## config.mk

```make
export PLATFORM = ihp-sg13g2
export DESIGN_NAME = logo_anim_ctrl
export DESIGN_NICKNAME = d
export VERILOG_FILES = /design/src/rtl/logo_anim_ctrl.sv
export SDC_FILE = /design/constraint.sdc
export NUM_CORES = 1
export LEC_CHECK = 0
export BUFFER_PORTS_ARGS = -buffer_cell sg13g2_buf_1
export CORE_MARGIN = 22
export CORE_UTILIZATION = 43
export DETAILED_ROUTE_END_ITERATION = 12
export PLACE_DENSITY = 0.67
export SYNTH_ARGS = -nofsm -noshare
export SYNTH_HDL_FRONTEND = slang
export SYNTH_SLANG_ARGS = --single-unit
```

## constraint.sdc

```tcl
create_clock -name clk -period 1.7 [get_ports clk]
set_clock_uncertainty 0.15 [all_clocks]
set_input_delay 0.085 -clock clk [delete_from_list [all_inputs] [get_ports clk]]
set_output_delay 0.085 -clock clk [all_outputs]
set_load 0.02 [all_outputs]
```

## src/rtl/logo_anim_ctrl.sv

```systemverilog
// Frame-synchronous logo animation sequencer: reveals letters one by one, scrolls the
// logo right, holds, scrolls back, and merges the enabled letter hits into one pixel flag.
module logo_anim_ctrl #(
    parameter int NUM_LETTERS   = 4,
    parameter int STEP          = 2,
    parameter int DELT_MAX      = 600,
    parameter int REVEAL_FRAMES = 15,
    parameter int HOLD_FRAMES   = 120
) (
    input  logic                   clk,
    input  logic                   rst,
    input  logic                   run,
    input  logic                   vsync,
    input  logic [NUM_LETTERS-1:0] hit_in,
    output logic [10:0]            delt,
    output logic [NUM_LETTERS-1:0] letter_en,
    output logic                   logo_hit,
    output logic                   busy
);

    localparam int FCNT_MAX = (REVEAL_FRAMES > HOLD_FRAMES) ? REVEAL_FRAMES : HOLD_FRAMES;
    localparam int FCNT_W   = (FCNT_MAX < 2) ? 1 : $clog2(FCNT_MAX);

    localparam logic [FCNT_W-1:0]      REV_LAST  = FCNT_W'(REVEAL_FRAMES - 1);
    localparam logic [FCNT_W-1:0]      HOLD_LAST = FCNT_W'(HOLD_FRAMES - 1);
    localparam logic [11:0]            STEP_12   = 12'(STEP);
    localparam logic [11:0]            DMAX_12   = 12'(DELT_MAX);
    localparam logic [10:0]            STEP_11   = 11'(STEP);
    localparam logic [10:0]            DMAX_11   = 11'(DELT_MAX);
    localparam logic [NUM_LETTERS-1:0] ALL_ON    = '1;

    typedef enum logic [2:0] {
        ST_IDLE,
        ST_REVEAL,
        ST_SCROLL,
        ST_HOLD,
        ST_RETURN
    } state_t;

    state_t                   state, state_d;
    logic [10:0]              delt_d;
    logic [NUM_LETTERS-1:0]   en_d, en_shift;
    logic [FCNT_W-1:0]        fcnt, fcnt_d;
    logic [11:0]              delt_sum;
    logic                     vsync_q, armed, frame_tick;

    // armed stays low until vsync has been seen low, so a vsync level held across reset
    // release cannot be mistaken for a rising edge
    assign frame_tick = vsync & ~vsync_q & armed;
    assign busy       = (state != ST_IDLE);
    assign delt_sum   = {1'b0, delt} + STEP_12;
    assign en_shift   = NUM_LETTERS'({letter_en, 1'b1});

    always_ff @(posedge clk) begin
        if (rst) begin
            state     <= ST_IDLE;
            delt      <= '0;
            letter_en <= '0;
            fcnt      <= '0;
            logo_hit  <= 1'b0;
            vsync_q   <= 1'b0;
            armed     <= ~vsync;
        end else begin
            state     <= state_d;
            delt      <= delt_d;
            letter_en <= en_d;
            fcnt      <= fcnt_d;
            logo_hit  <= |(hit_in & letter_en);
            vsync_q   <= vsync;
            armed     <= armed | ~vsync;
        end
    end

    always_comb begin
        state_d = state;
        delt_d  = delt;
        en_d    = letter_en;
        fcnt_d  = fcnt;
        if (frame_tick) begin
            case (state)
                ST_IDLE: begin
                    if (run) begin
                        state_d = ST_REVEAL;
                        en_d    = NUM_LETTERS'(1);
                        fcnt_d  = '0;
                    end
                end
                ST_REVEAL: begin
                    if (!run) begin
                        state_d = ST_RETURN;
                    end else if (fcnt == REV_LAST) begin
                        fcnt_d = '0;
                        en_d   = en_shift;
                        if (en_shift == ALL_ON) state_d = ST_SCROLL;
                    end else begin
                        fcnt_d = fcnt + FCNT_W'(1);
                    end
                end
                ST_SCROLL: begin
                    if (!run) begin
                        state_d = ST_RETURN;
                    end else if (delt_sum >= DMAX_12) begin
                        delt_d  = DMAX_11;
                        fcnt_d  = '0;
                        state_d = ST_HOLD;
                    end else begin
                        delt_d = delt_sum[10:0];
                    end
                end
                ST_HOLD: begin
                    if (!run) begin
                        state_d = ST_RETURN;
                    end else if (fcnt == HOLD_LAST) begin
                        fcnt_d  = '0;
                        state_d = ST_RETURN;
                    end else begin
                        fcnt_d = fcnt + FCNT_W'(1);
                    end
                end
                ST_RETURN: begin
                    // run is ignored here: the scroll back always completes
                    if ({1'b0, delt} <= STEP_12) begin
                        delt_d  = '0;
                        en_d    = '0;
                        state_d = ST_IDLE;
                    end else begin
                        delt_d = delt - STEP_11;
                    end
                end
                default: begin
                    state_d = ST_IDLE;
                    delt_d  = '0;
                    en_d    = '0;
                    fcnt_d  = '0;
                end
            endcase
        end
    end

endmodule

```

== Word level (Yosys, flattened, before mapping) ==
Index checks and enable logic that the tools add are counted.

* Memories: 0
* Logic and storage cells: 76
* Output and inout port bits: 17
* Register bits: 28
* Latch bits: 0
* Bits of input ports: 8
* Bits in writable memories: 0
* ROM bits: 0

* Div/mod/pow operators: 0
* Multiply operators: 0
* Shift-type cells: 0
* Muxes and demuxes: 28
* Equality and inequality tests: 18
* $lt $le $gt $ge: 2
* Bitwise gates (word level): 9
* Add/subtract/negate cells: 3
* Reductions and logical operators: 9

{| class="wikitable"
|+ Operator list
! cell !! number
|-
| 7-bit two-way mux || 7
|-
| 7-bit case mux with 5 select lines || 1
|-
| 11-bit two-way mux || 3
|-
| 11-bit case mux with 3 select lines || 1
|-
| 3-bit two-way mux || 9
|-
| 4-bit two-way mux || 4
|-
| 4-bit case mux with 4 select lines || 1
|-
| 3-bit case mux with 5 select lines || 1
|-
| 2-bit inequality test, second input constant || 7
|-
| 7-bit AND reduction || 2
|-
| 11-bit by 2-bit adder with 12-bit output, second input constant || 1
|-
| 12-bit by 10-bit >= comparator with 1-bit output, second input constant || 1
|-
| 3-bit inequality test, second input constant || 4
|-
| 11-bit by 2-bit less-or-equal comparator with 1-bit output, second input constant || 1
|-
| 11-bit by 2-bit subtractor with 11-bit output, second input constant || 1
|-
| 7-bit by 1-bit adder with 7-bit output, second input constant || 1
|-
| 7-bit by 4-bit == test with 1-bit output, second input constant || 1
|-
| 7-bit == test, second input constant || 1
|-
| 3-bit by 2-bit == test with 1-bit output, second input constant || 2
|-
| 3-bit == test, second input constant || 2
|-
| 6-bit AND reduction || 1
|-
| 1-bit inverter || 5
|-
| 4-bit bitwise AND || 1
|-
| 4-bit OR reduction || 1
|-
| other kinds (9) || 10
|}

== Depth between registers and ports, before layout ==
Gate-level depths: netlist of run 1.

* Depth after elaboration: 5
* Depth in mapped cells: 9
* Mapped depth without buffers: 6

== Worst setup path before layout of run 1 ==
Ideal clock, no wire load.

* Path type: register -> register
* Start: register delt[7]
* End: register fcnt[3]
* Setup slack: -10 ps
* Stages on the path, launching flop included: 10
* Buffers on the path: 3
* Period minus slack after synthesis: 1,710 ps
* Setup time: 122 ps
* Arrival time: 1,438 ps
* Required time: 1,428 ps
* Cell sequence: dfrbpq_1 -> buf_2 -> or2_1 -> nor4_1 -> a221oi_1 -> buf_2 -> nor4_1 -> buf_1 -> nor2b_1 -> o21ai_1

* Cells in the longest elaborated chain, start to end: 4

{| class="wikitable"
|+ Ends and longest elaborated chain
! item !! line !! source
|-
| start, declared || 15 || <nowiki>output logic [10:0] delt,</nowiki>
|-
| start signal, assigned || 65 || <nowiki>delt <= delt_d;</nowiki>
|-
| 11-bit by 2-bit adder with 12-bit output || 51 || <nowiki>assign delt_sum = {1'b0, delt} + STEP_12;</nowiki>
|-
| 12-bit by 10-bit >= comparator with 1-bit output || 102 || <nowiki>end else if (delt_sum >= DMAX_12) begin</nowiki>
|-
| 2-bit inequality test (no source line) || - ||
|-
| 7-bit AND reduction (no source line) || - ||
|-
| end signal, assigned || 67 || <nowiki>fcnt <= fcnt_d;</nowiki>
|-
| end, declared || 43 || <nowiki>logic [FCNT_W-1:0] fcnt, fcnt_d;</nowiki>
|}

No other way between the ends.
A chain may end at the register's enable or synchronous reset.

== Final worst setup path of run 1 ==
* Start: register fcnt[2]
* End: register state[2]

* Cells in the longest elaborated chain, start to end: 3
* Elaborated cells between the ends (all ways): 5
* Those cells by class: 4 x eq/ne; 1 x reduce/logical

{| class="wikitable"
|+ Ends and longest elaborated chain
! item !! line !! source
|-
| 7-bit == test or 7-bit by 4-bit == test with 1-bit output (tied branches) || 113, 91 ||
|-
| 3-bit inequality test (no source line) || - ||
|-
| 7-bit AND reduction (no source line) (*) || - ||
|-
| end signal, assigned || 64 || <nowiki>state <= state_d;</nowiki>
|-
| end, declared || 40 || <nowiki>state_t state, state_d;</nowiki>
|}

Every way passes the cells marked *; elsewhere a longest branch is shown, timed or not.

==> key figures, run 1 <==
STA
  • Max-slew violations: 0
  • Worst slew margin: 0.889
  • Final hold violation count: 0
  • Fmax: between 600 and 700 MHz
  • Final Hold Slack: 0.0973 ns
  • Worst Max-Slew Pin Slew: ~0.28 ns
  • Period utilization: 0.936
  • Final setup fails: 0
  • Max-fanout violation count: 0
  • RSZ-0062 raised after global routing: true
  • Min Tclk post-route: around 1.6 ns

Synth
  • Netlist cell types: 30
  • Largest cells by area after synthesis: dfrbpq_1, o21ai_1, a21oi_1, nand2_1, a21o_1
  • Syn_area_per_cell: around 13 um2
  • Synth top area share: 0.378
  • Cell Area, Synth: 0.00350 mm2
  • Synth Register Bits: 27
  • Register area share after synthesis: 0.378
  • Synth Instances: about 260
  • Ys flop type: dfrbpq_1
  • Cell taking the most area after synthesis: dfrbpq_1
  • Post-synth top cells: nand2_1, o21ai_1, a21oi_1, dfrbpq_1, nor2_1
  • Yosys warns: 1
  • Top-count cell post-synth: nand2_1

Drt
  • Via density: approximately 6.0
  • Routed Antenna Nets: 0
  • DR WL/cell: 20.6 um
  • DRC viols: 0
  • DR vias: between 2,000 and 2,500
  • Routed Wire Length: around 6.9 mm
  • Drt pass-1 iters: 4
  • Starting DRC count in detailed routing: about 110

Die
  • Die Height: 134 um
  • Num tapcells: 0
  • Die ar.: between 0.015 and 0.02 mm2
  • Die Width: around 130 um
  • # rows: 23
  • I/O Pins: 25
  • Initial Utilization: 0.449
  • Core Footprint: 0.00780 mm2

Place
  • Placed cell area: around 0.004 mm2
  • Dpl hpwl: about 5.4 mm
  • IO Port Bufs: 23
  • Gpl congestion: 0.473

Cells and area
  • Area grow syn2layout: 17.6%
  • Multi-input gate area: approximately 0.002 mm2
  • Filler cells: approximately 470
  • Reg area: 0.00132 mm2
  • Layout Nets: 345
  • Diodes inserted: 0
  • Final instance area: 0.00412 mm2
  • Layout cell share with drive strength beyond 1: 0.0327

Pwr
  • Pwr/cell area: 290 mW/mm2
  • Overall power: roughly 1200 uW
  • Worst vdd ir: 0.00264 V
  • Static leakage: approximately 0.24 uW

CTS
  • Clock buffer depth: 2
  • Clk root buf: buf_4
  • CTS Buf Count: 5
  • CTS clk-pin slew, worst paths: roughly 0.050 ns
  • Clock Sinks: 27
  • CTS tree: built
  • H-tree lvl count: 2
  • Worst skew pair latency: 0.20 ns

Global routing
  • Vias in the first global route: roughly 1,900
  • Global-route wire length before repair: between 10 and 15 mm
  • Metal4 Use GR: 0
  • Metal3 usage: 0.0819
  • Busiest grt layer: Metal2
  • Tot GR Track Use: 0.0536
  • GR Util Metal2: 0.140
  • Initial antenna violation count: 0
  • Maximum number of pins on one net before global-route repair: 9
  • Gr ovfl total: 0

Setup path
  • WP data required: 1.62 ns
  • Setup crit start kind: flip-flop
  • Max FO, Critical Path: 6
  • Critical path arrival: roughly 1.5 ns
  • Setup crit end kind: flip-flop
  • Worst setup path category: flip-flop to flip-flop

Status
  • Status: completed

Hold path
  • Worst hold path class: primary input to flip-flop

Run
  • Max capacitance violation total: 0
cell usage in the layout, fill, tap and decap left out, types with 3 or more instances in the layout:
| cell | Yosys | final |
|---|---|---|
| buf_1 | 13 | 49 |
| nand2_1 | 31 | 31 |
| o21ai_1 | 29 | 29 |
| a21oi_1 | 28 | 28 |
| dfrbpq_1 | 27 | 27 |
| tiehi | 1 | 27 |
| nor2_1 | 16 | 16 |
| inv_1 | 12 | 13 |
| nor2b_1 | 11 | 11 |
| a21o_1 | 10 | 10 |
| nand3_1 | 10 | 10 |
| nor3_1 | 9 | 9 |
| nand4_1 | 9 | 9 |
| nand2b_1 | 8 | 8 |
| a22oi_1 | 8 | 8 |
| and2_1 | 7 | 7 |
| nand3b_1 | 7 | 7 |
| buf_4 | 1 | 5 |
| dlygate4sd3_1 | 0 | 5 |
| a221oi_1 | 4 | 4 |
| or2_1 | 3 | 3 |
| and3_1 | 3 | 3 |
| and4_1 | 3 | 3 |
critical path: stages, from the launching register on:
cell,delay [ns]
dfrbpq_1,0.24
and3_1,0.19
nand4_1,0.17
a22oi_1,0.19
a21oi_1,0.21
or4_1,0.24
a21oi_1,0.07
sequential cells by signal, indices dropped and copies added (netlist names):
| name | flops |
|---|---|
| letter_en | 4 |
| armed | 1 |
| delt | 10 |
| vsync_q | 1 |
| state | 3 |
| fcnt | 7 |
| logo_hit | 1 |
metal layers:
| layer | up-vias | wire length [um] |
|---|---|---|
| Metal1 | 1075 | - |
| Metal2 | 893 | 3710 |
| Metal3 | 48 | 3000 |
| Metal4 | 0 | 203 |
| Metal5 | - | 0 |
metrics by stage:
stage / cells / utilization / setup TNS, ns / setup WS [ns]
2_1_floorplan: 290 / - / 0 / 0.0118
3_3_place_gp: 323 / 0.502 / 0 / 0.101
3_5_place_dp: 323 / 0.502 / 0 / 0.110
4_1_cts: 334 / 0.523 / 0 / 0.0828
5_1_grt: 336 / 0.528 / -0.0124 / -0.0124
6_report: 336 / 0.528 / 0 / 0.110
report_power, final:
group / total [uW] / switching, uW / internal, uW
Clock: 251 / 140 / 111
Sequential: 867 / 4.21 / 862
Combinational: 77.2 / 49.7 / 27.5
logic make-up (layout without fill, tap and decap cells):
family | after synthesis | count (layout) | synth area share
compound gates | 79 | 79 | 0.225
flops | 27 | 27 | 0.378
simple gates | 127 | 127 | 0.334
other cells | 2 | 28 | 0.00414
xor+xnor | 1 | 1 | 0.00414
buf+inv | 28 | 74 | 0.0549
repair_timing:
| item | CTS | global route |
|---|---|---|
| hold endpoints to repair | 4 | 0 |
| setup buffers | 0 | 2 |
| resized for setup | 0 | 4 |
| endpoints found under the setup margin | 0 | 14 |
| hold buffers | 5 | 0 |
cell type report:
type	instances	share of cell area
Multi-Input combinational cell	207	0.484
Sequential cell	27	0.321
Timing Repair Buffer	56	0.111
Tie cell	28	0.0493
Clock buffer	5	0.0176
Inverter	12	0.0159
Clock inverter	1	0.00132
path summary, 6_finish.rpt:
kind | from | to | slack, ns | cells after the start
max | fcnt[2]$_SDFFE_PP0P_ | state[2]$_SDFFE_PP0P_ | 0.11 | 6
min | run | state[1]$_SDFFE_PP0P_ | 0.1 | 4
max reg2reg | fcnt[2]$_SDFFE_PP0P_ | state[2]$_SDFFE_PP0P_ | 0.11 | 6
min reg2reg | letter_en[3]$_SDFFE_PP0P_ | letter_en[3]$_SDFFE_PP0P_ | 0.16 | 2
Power figures use the tool's default switching activity.
==> run 2, diff against run 1 <==
Settings changed: PLACE_DENSITY 0.67 to 0.64.
Clock period 1.7 ns to 1.6 ns, I/O delays scaled along.
==> run 2 against run 1 <==
Core utilization grew 2.0 points. Critical path type unchanged. First-iteration DRC count up 28%. Sequential cell count did not move. Cell area rose by 3.9%. Hold slack got worse by 0.058 ns. Sequential share of layout area decreased by 1.0 points. Global-route usage increased by 0.20 points. Clock power is 15% higher. Sequential power is 6.2% higher. Combinational power is 13% higher.
==> key figures, run 2 (same netlist as run 1, synthesis figures left out) <==
Drt
  • Via density: a little under 6
  • WL Metal3: between 3 and 4 mm
  • Routed Antenna Nets: 0
  • DR WL/cell: around 21 um
  • DR vias: roughly 2,100
  • Routed Wire Length: about 7.3 mm
  • Drt pass-1 iters: 4
  • Starting DRC count in detailed routing: roughly 140
  • Metal4 wire len: 301 um
  • DRC viols: 0
  • Wire length on Metal2: 3.74 mm

Cells and area
  • Layout Nets: between 300 and 400
  • Multi-input gate area: between 0.002 and 0.0025 mm2
  • Diodes inserted: 0
  • Top Registers: delt (10), fcnt (7), letter_en (4)
  • Commonest non-fill, non-tap cell in the layout: buf_1
  • Biggest register: delt
  • Most frequent cells in the layout: buf_1, nand2_1, o21ai_1
  • Largest register FFs: 10
  • Area grow syn2layout: 22.2%
  • Reg area: 0.00133 mm2
  • Filler cells: 486
  • Layout cell share with drive strength beyond 1: 0.0621

Setup path
  • Critical Path Source: fcnt[1]$_SDFFE_PP0P_
  • Worst setup path category: flip-flop to flip-flop
  • Reg2reg start: fcnt[1]$_SDFFE_PP0P_
  • Setup crit start kind: flip-flop
  • WP data required: 1.53 ns
  • Worst path buffer plus inverter count: 0
  • Critical path arrival: between 1 and 1.5 ns
  • CP max stage cell: or4_1
  • Cell mode on critical path: a21oi_1
  • Setup crit end kind: flip-flop
  • Critical Path Max Stage Delay: approximately 0.24 ns
  • Worst-path cell chain: and3_1 -> nand4_1 -> a22oi_1 -> a21oi_1 -> or4_1 -> a21oi_1
  • Top delay family on crit path: simple AND/OR/NAND/NOR gates
  • Max FO, Critical Path: 6

Global routing
  • Maximum number of pins on one net before global-route repair: 9
  • Initial antenna violation count: 0
  • Vias in the first global route: between 1,500 and 2,000
  • Global-route wire length before repair: ~11 mm
  • Gr ovfl total: 0
  • Tot GR Track Use: 0.0556

STA
  • Final setup margin: 0.0913 ns
  • RSZ-0062 raised after global routing: false
  • Worst slew margin: 0.878
  • Period utilization: 0.943
  • Min Tclk post-route: about 1.5 ns
  • Final hold violation count: 0
  • Max-fanout violation count: 0
  • Setup TNS: 0 ns
  • Max-slew violations: 0
  • Final setup fails: 0
  • Worst Max-Slew Pin Slew: 0.306 ns
  • Fmax: approximately 660 MHz

Place
  • Dpl hpwl: roughly 5.6 mm
  • DP Worst Slack: about 0.044 ns
  • IO Port Bufs: 23
  • Gpl congestion: ~0.47

Pwr
  • Worst vdd ir: around 0.0035 V
  • Clock power share: 0.223
  • Int Pwr: about 1100 uW
  • Comb pwr share: 0.067
  • Static leakage: between 0.2 and 0.25 uW
  • Reg power frac: 0.710
  • Sw frac: 0.167
  • P_sw: 217 uW
  • Pwr/cell area: 303 mW/mm2

Status
  • Status: completed

CTS
  • CTS clk-pin slew, worst paths: 0.05 ns
  • Clock buffer depth: 2
  • Worst skew pair latency: ~0.20 ns
  • CTS tree: built
  • Clock Sinks: 27
  • CTS Buf Count: 5
  • H-tree lvl count: 2
  • Clk root buf: buf_4

Die
  • # rows: 23
  • I/O Pins: 25
  • Initial Utilization: 0.449
  • Core Footprint: roughly 0.0078 mm2
  • Die ar.: ~0.018 mm2
  • Num tapcells: 0
  • Die Width: approximately 130 um
  • Die Height: 134 um

Hold path
  • Worst hold path class: primary input to flip-flop
  • Hold Path Origin: rst

Run
  • Max capacitance violation total: 0
[run 2: layout make-up]
cell class,instances,share of cell area
inverters,12,0.0153
clock buffers,7,0.0203
repair buffers,72,0.134
multi-input cells,207,0.471
tie cells,28,0.0475
clock inverters,1,0.00127
flip-flops and latches,27,0.311
[run 2: worst paths after layout]
path,end,slack (ns),cells past startpoint
worst max-delay path,state[2]$_SDFFE_PP0P_,0.09,6
worst min-delay path,fcnt[0]$_SDFFE_PP0P_,0.04,4
worst max register to register,state[2]$_SDFFE_PP0P_,0.09,6
worst min register to register,armed$_DFF_P_,0.16,2
[run 2: through the flow]
| stage | instance area [um2] | power [uW] | hold slack [ns] | util | cells |
|---|---|---|---|---|---|
| global placement | 4040 | 1010 | 0.0932 | 0.518 | 337 |
| finish | 4280 | 1300 | 0.0397 | 0.548 | 354 |
| CTS | 4200 | 1310 | 0.0299 | 0.538 | 349 |
| global route | 4280 | 1340 | 0.0661 | 0.548 | 354 |
| detailed placement | 4040 | 1010 | 0.101 | 0.518 | 337 |
| floorplan | 3770 | 988 | -0.00464 | - | 290 |
[run 2: repair_timing]
| action | CTS | global route |
|---|---|---|
| hold buffers | 4 | 0 |
| setup buffers | 0 | 5 |
| resized for setup | 0 | 8 |
| setup endpoints to repair | 0 | 19 |
| endpoints found under the hold margin | 3 | 0 |
[run 2: metal layers]
metal / vias to the layer above / track usage / share of wire
Metal4: 0 / 0 / 0.041
Metal2: 931 / 0.141 / 0.51
Metal3: 43 / 0.0883 / 0.45
Metal1: 1109 / - / -
Metal5: - / 0 / 0
[run 2: worst register-to-register path, delay by kind of cell (launching register included)]
family,cells,stage delay [ns]
AND/OR/NAND/NOR,3,0.54
AO/OA/AOI/OAI,3,0.46
flip-flops,1,0.23
[run 2: power by group through the flow]
| stage | Combinational [uW] | Clock [uW] | Sequential, uW |
|---|---|---|---|
| after floorplan | 54.2 | 0 | 934 |
| after global placement | 76.3 | 0 | 934 |
| after detailed placement | 76.9 | 0 | 935 |
| after CTS | 81.7 | 304 | 920 |
| after global routing | 97.3 | 322 | 919 |
| final | 87.1 | 289 | 921 |
==> run 3, diff against run 2 <==
--- a/constraint.sdc
+++ b/constraint.sdc
@@ -3,3 +3,3 @@
 set_input_delay 0.08 -clock clk [delete_from_list [all_inputs] [get_ports clk]]
 set_output_delay 0.08 -clock clk [all_outputs]
-set_load 0.02 [all_outputs]
+set_load 0.01 [all_outputs]
==> run 3 against run 2 <==
Sequential cell count stayed put. Final cell count shrank 2.0%. Clock power is essentially flat. Sequential power is essentially flat. Sequential share of layout area grew 0.19 points. Hold slack worse by 0.024 ns. Power shrank 0.40%. Combinational power down 6.5%. Non-clock buffer count shrank 7.
==> key figures, run 3 (same netlist as run 1, synthesis figures left out) <==
Status
  • Status: completed

Hold path
  • Worst hold path class: primary input to flip-flop
  • Worst hold path cell count: 4
  • Hold Path Origin: rst
  • Hold EP: fcnt[3]$_SDFFE_PP0P_

CTS
  • Worst skew pair latency: approximately 0.2 ns
  • H-tree lvl count: 2
  • CTS tree: built
  • CTS Buf Count: 5
  • Clock Sinks: 27
  • Clock buffer depth: 2
  • Clk root buf: buf_4
  • CTS clk-pin slew, worst paths: about 0.060 ns

Cells and area
  • Commonest non-fill, non-tap cell in the layout: buf_1
  • Most frequent cells in the layout: buf_1, nand2_1, o21ai_1
  • Largest register FFs: 10
  • Biggest register: delt
  • Final instance area: 0.00424 mm2
  • Area grow syn2layout: 21.1%
  • Filler cells: about 490
  • Diodes inserted: 0
  • Top Registers: delt (10), fcnt (7), letter_en (4)
  • Final cell utilization of the core: 0.544
  • Layout cell share with drive strength beyond 1: 0.0634
  • Layout Nets: between 300 and 400

STA
  • Min Tclk post-route: 1.51 ns
  • Max-fanout violation count: 0
  • Worst Max-Slew Pin Slew: 0.296 ns
  • Worst slew margin: 0.882
  • Period utilization: 0.941
  • Setup TNS: 0 ns
  • Fmax: roughly 660 MHz
  • Final Hold Slack: between 0.015 and 0.02 ns
  • RSZ-0062 raised after global routing: true
  • Final setup fails: 0
  • Max-slew violations: 0
  • Final hold violation count: 0

Drt
  • Routed Antenna Nets: 0
  • Routed Wire Length: approximately 7 mm
  • DR WL/cell: between 20 and 25 um
  • Starting DRC count in detailed routing: 79
  • Drt pass-1 iters: 4
  • DRC viols: 0
  • DR vias: around 2,000
  • Via density: ~5.8

Die
  • I/O Pins: 25
  • Initial Utilization: 0.449
  • # rows: 23
  • Die Width: 134 um
  • Die Height: roughly 130 um
  • Num tapcells: 0
  • Die ar.: between 0.015 and 0.02 mm2
  • Core Footprint: 0.00780 mm2

Setup path
  • Worst r2r path cells: 8
  • Critical path arrival: 1.43 ns
  • Worst r2r dst: letter_en[0]$_SDFFE_PP0P_
  • Setup crit end kind: flip-flop
  • R2r setup slk: approximately 0.094 ns
  • Worst setup path category: flip-flop to flip-flop
  • Max FO, Critical Path: 5
  • Setup crit start kind: flip-flop
  • Reg2reg start: delt[8]$_SDFFE_PP0P_
  • WP data required: approximately 1.5 ns

Run
  • Max capacitance violation total: 0

Pwr
  • Overall power: around 1300 uW
  • Static leakage: approximately 0.23 uW
  • Worst vdd ir: ~0.0038 V
  • Pwr/cell area: about 300 mW/mm2

Global routing
  • Tot GR Track Use: 0.0559
  • Gr ovfl total: 0
  • Initial antenna violation count: 0
  • Maximum number of pins on one net before global-route repair: 9
  • Vias in the first global route: roughly 2,000
  • Global-route wire length before repair: between 10 and 15 mm

Place
  • IO Port Bufs: 23
  • Gpl congestion: about 0.5
  • Placed cell area: 0.00401 mm2
  • Dpl hpwl: ~5.4 mm
[run 3: layout make-up]
cell class	count	area, um2	area share
clock inverters	1	5.44	0.00128
tie cells	28	203	0.0479
inverters	12	65.3	0.0154
multi-input cells	207	2030	0.479
repair buffers	65	524	0.124
clock buffers	7	87.1	0.0205
flip-flops and latches	27	1330	0.313
[run 3: worst max-delay path by stage]
stage,startpoint,depth (start not counted),endpoint
2_1_floorplan,delt[5]$_SDFFE_PP0P_,7,state[2]$_SDFFE_PP0P_
3_3_place_gp,delt[7]$_SDFFE_PP0P_,7,fcnt[4]$_SDFFE_PP0P_
3_5_place_dp,delt[7]$_SDFFE_PP0P_,7,fcnt[6]$_SDFFE_PP0P_
4_1_cts,delt[7]$_SDFFE_PP0P_,7,fcnt[1]$_SDFFE_PP0P_
5_1_grt,delt[8]$_SDFFE_PP0P_,8,letter_en[1]$_SDFFE_PP0P_
6_report,delt[8]$_SDFFE_PP0P_,8,letter_en[0]$_SDFFE_PP0P_
[run 3: routing by layer]
metal	global-route usage	wire [um]	vias to the layer above
Metal5	0	0	-
Metal4	0	156	0
Metal3	0.0917	3230	25
Metal2	0.138	3640	894
Metal1	-	-	1091
[run 3: per-stage QoR]
| step | instances | worst slack (ns) |
|---|---|---|
| 6_report | 347 | 0.0939 |
| 2_1_floorplan | 290 | 0.0185 |
| 5_1_grt | 347 | -0.0147 |
| 4_1_cts | 345 | 0.00216 |
| 3_3_place_gp | 333 | 0.0218 |
| 3_5_place_dp | 333 | 0.00939 |
[run 3: power by group]
part           internal (uW)  total [uW]  switching (uW)
Combinational           29.7        81.4            51.7
Sequential               916         920            4.22
Clock                    132         290             158
[run 3: repair_timing]
action,CTS,global route
setup buffers,0,2
hold buffers,4,0
gates resized for setup,1,10
endpoints found under the setup margin,3,20
pin swaps,0,4
hold endpoints to repair,3,0
[run 3: critical path: stages, from the launching register on]
cell and delay [ns]:
dfrbpq_1 0.21, buf_1 0.12, nor2_2 0.13, nand4_1 0.16
a221oi_1 0.21, buf_2 0.15, nand2_1 0.12, nand2_1 0.07
a21oi_1 0.06
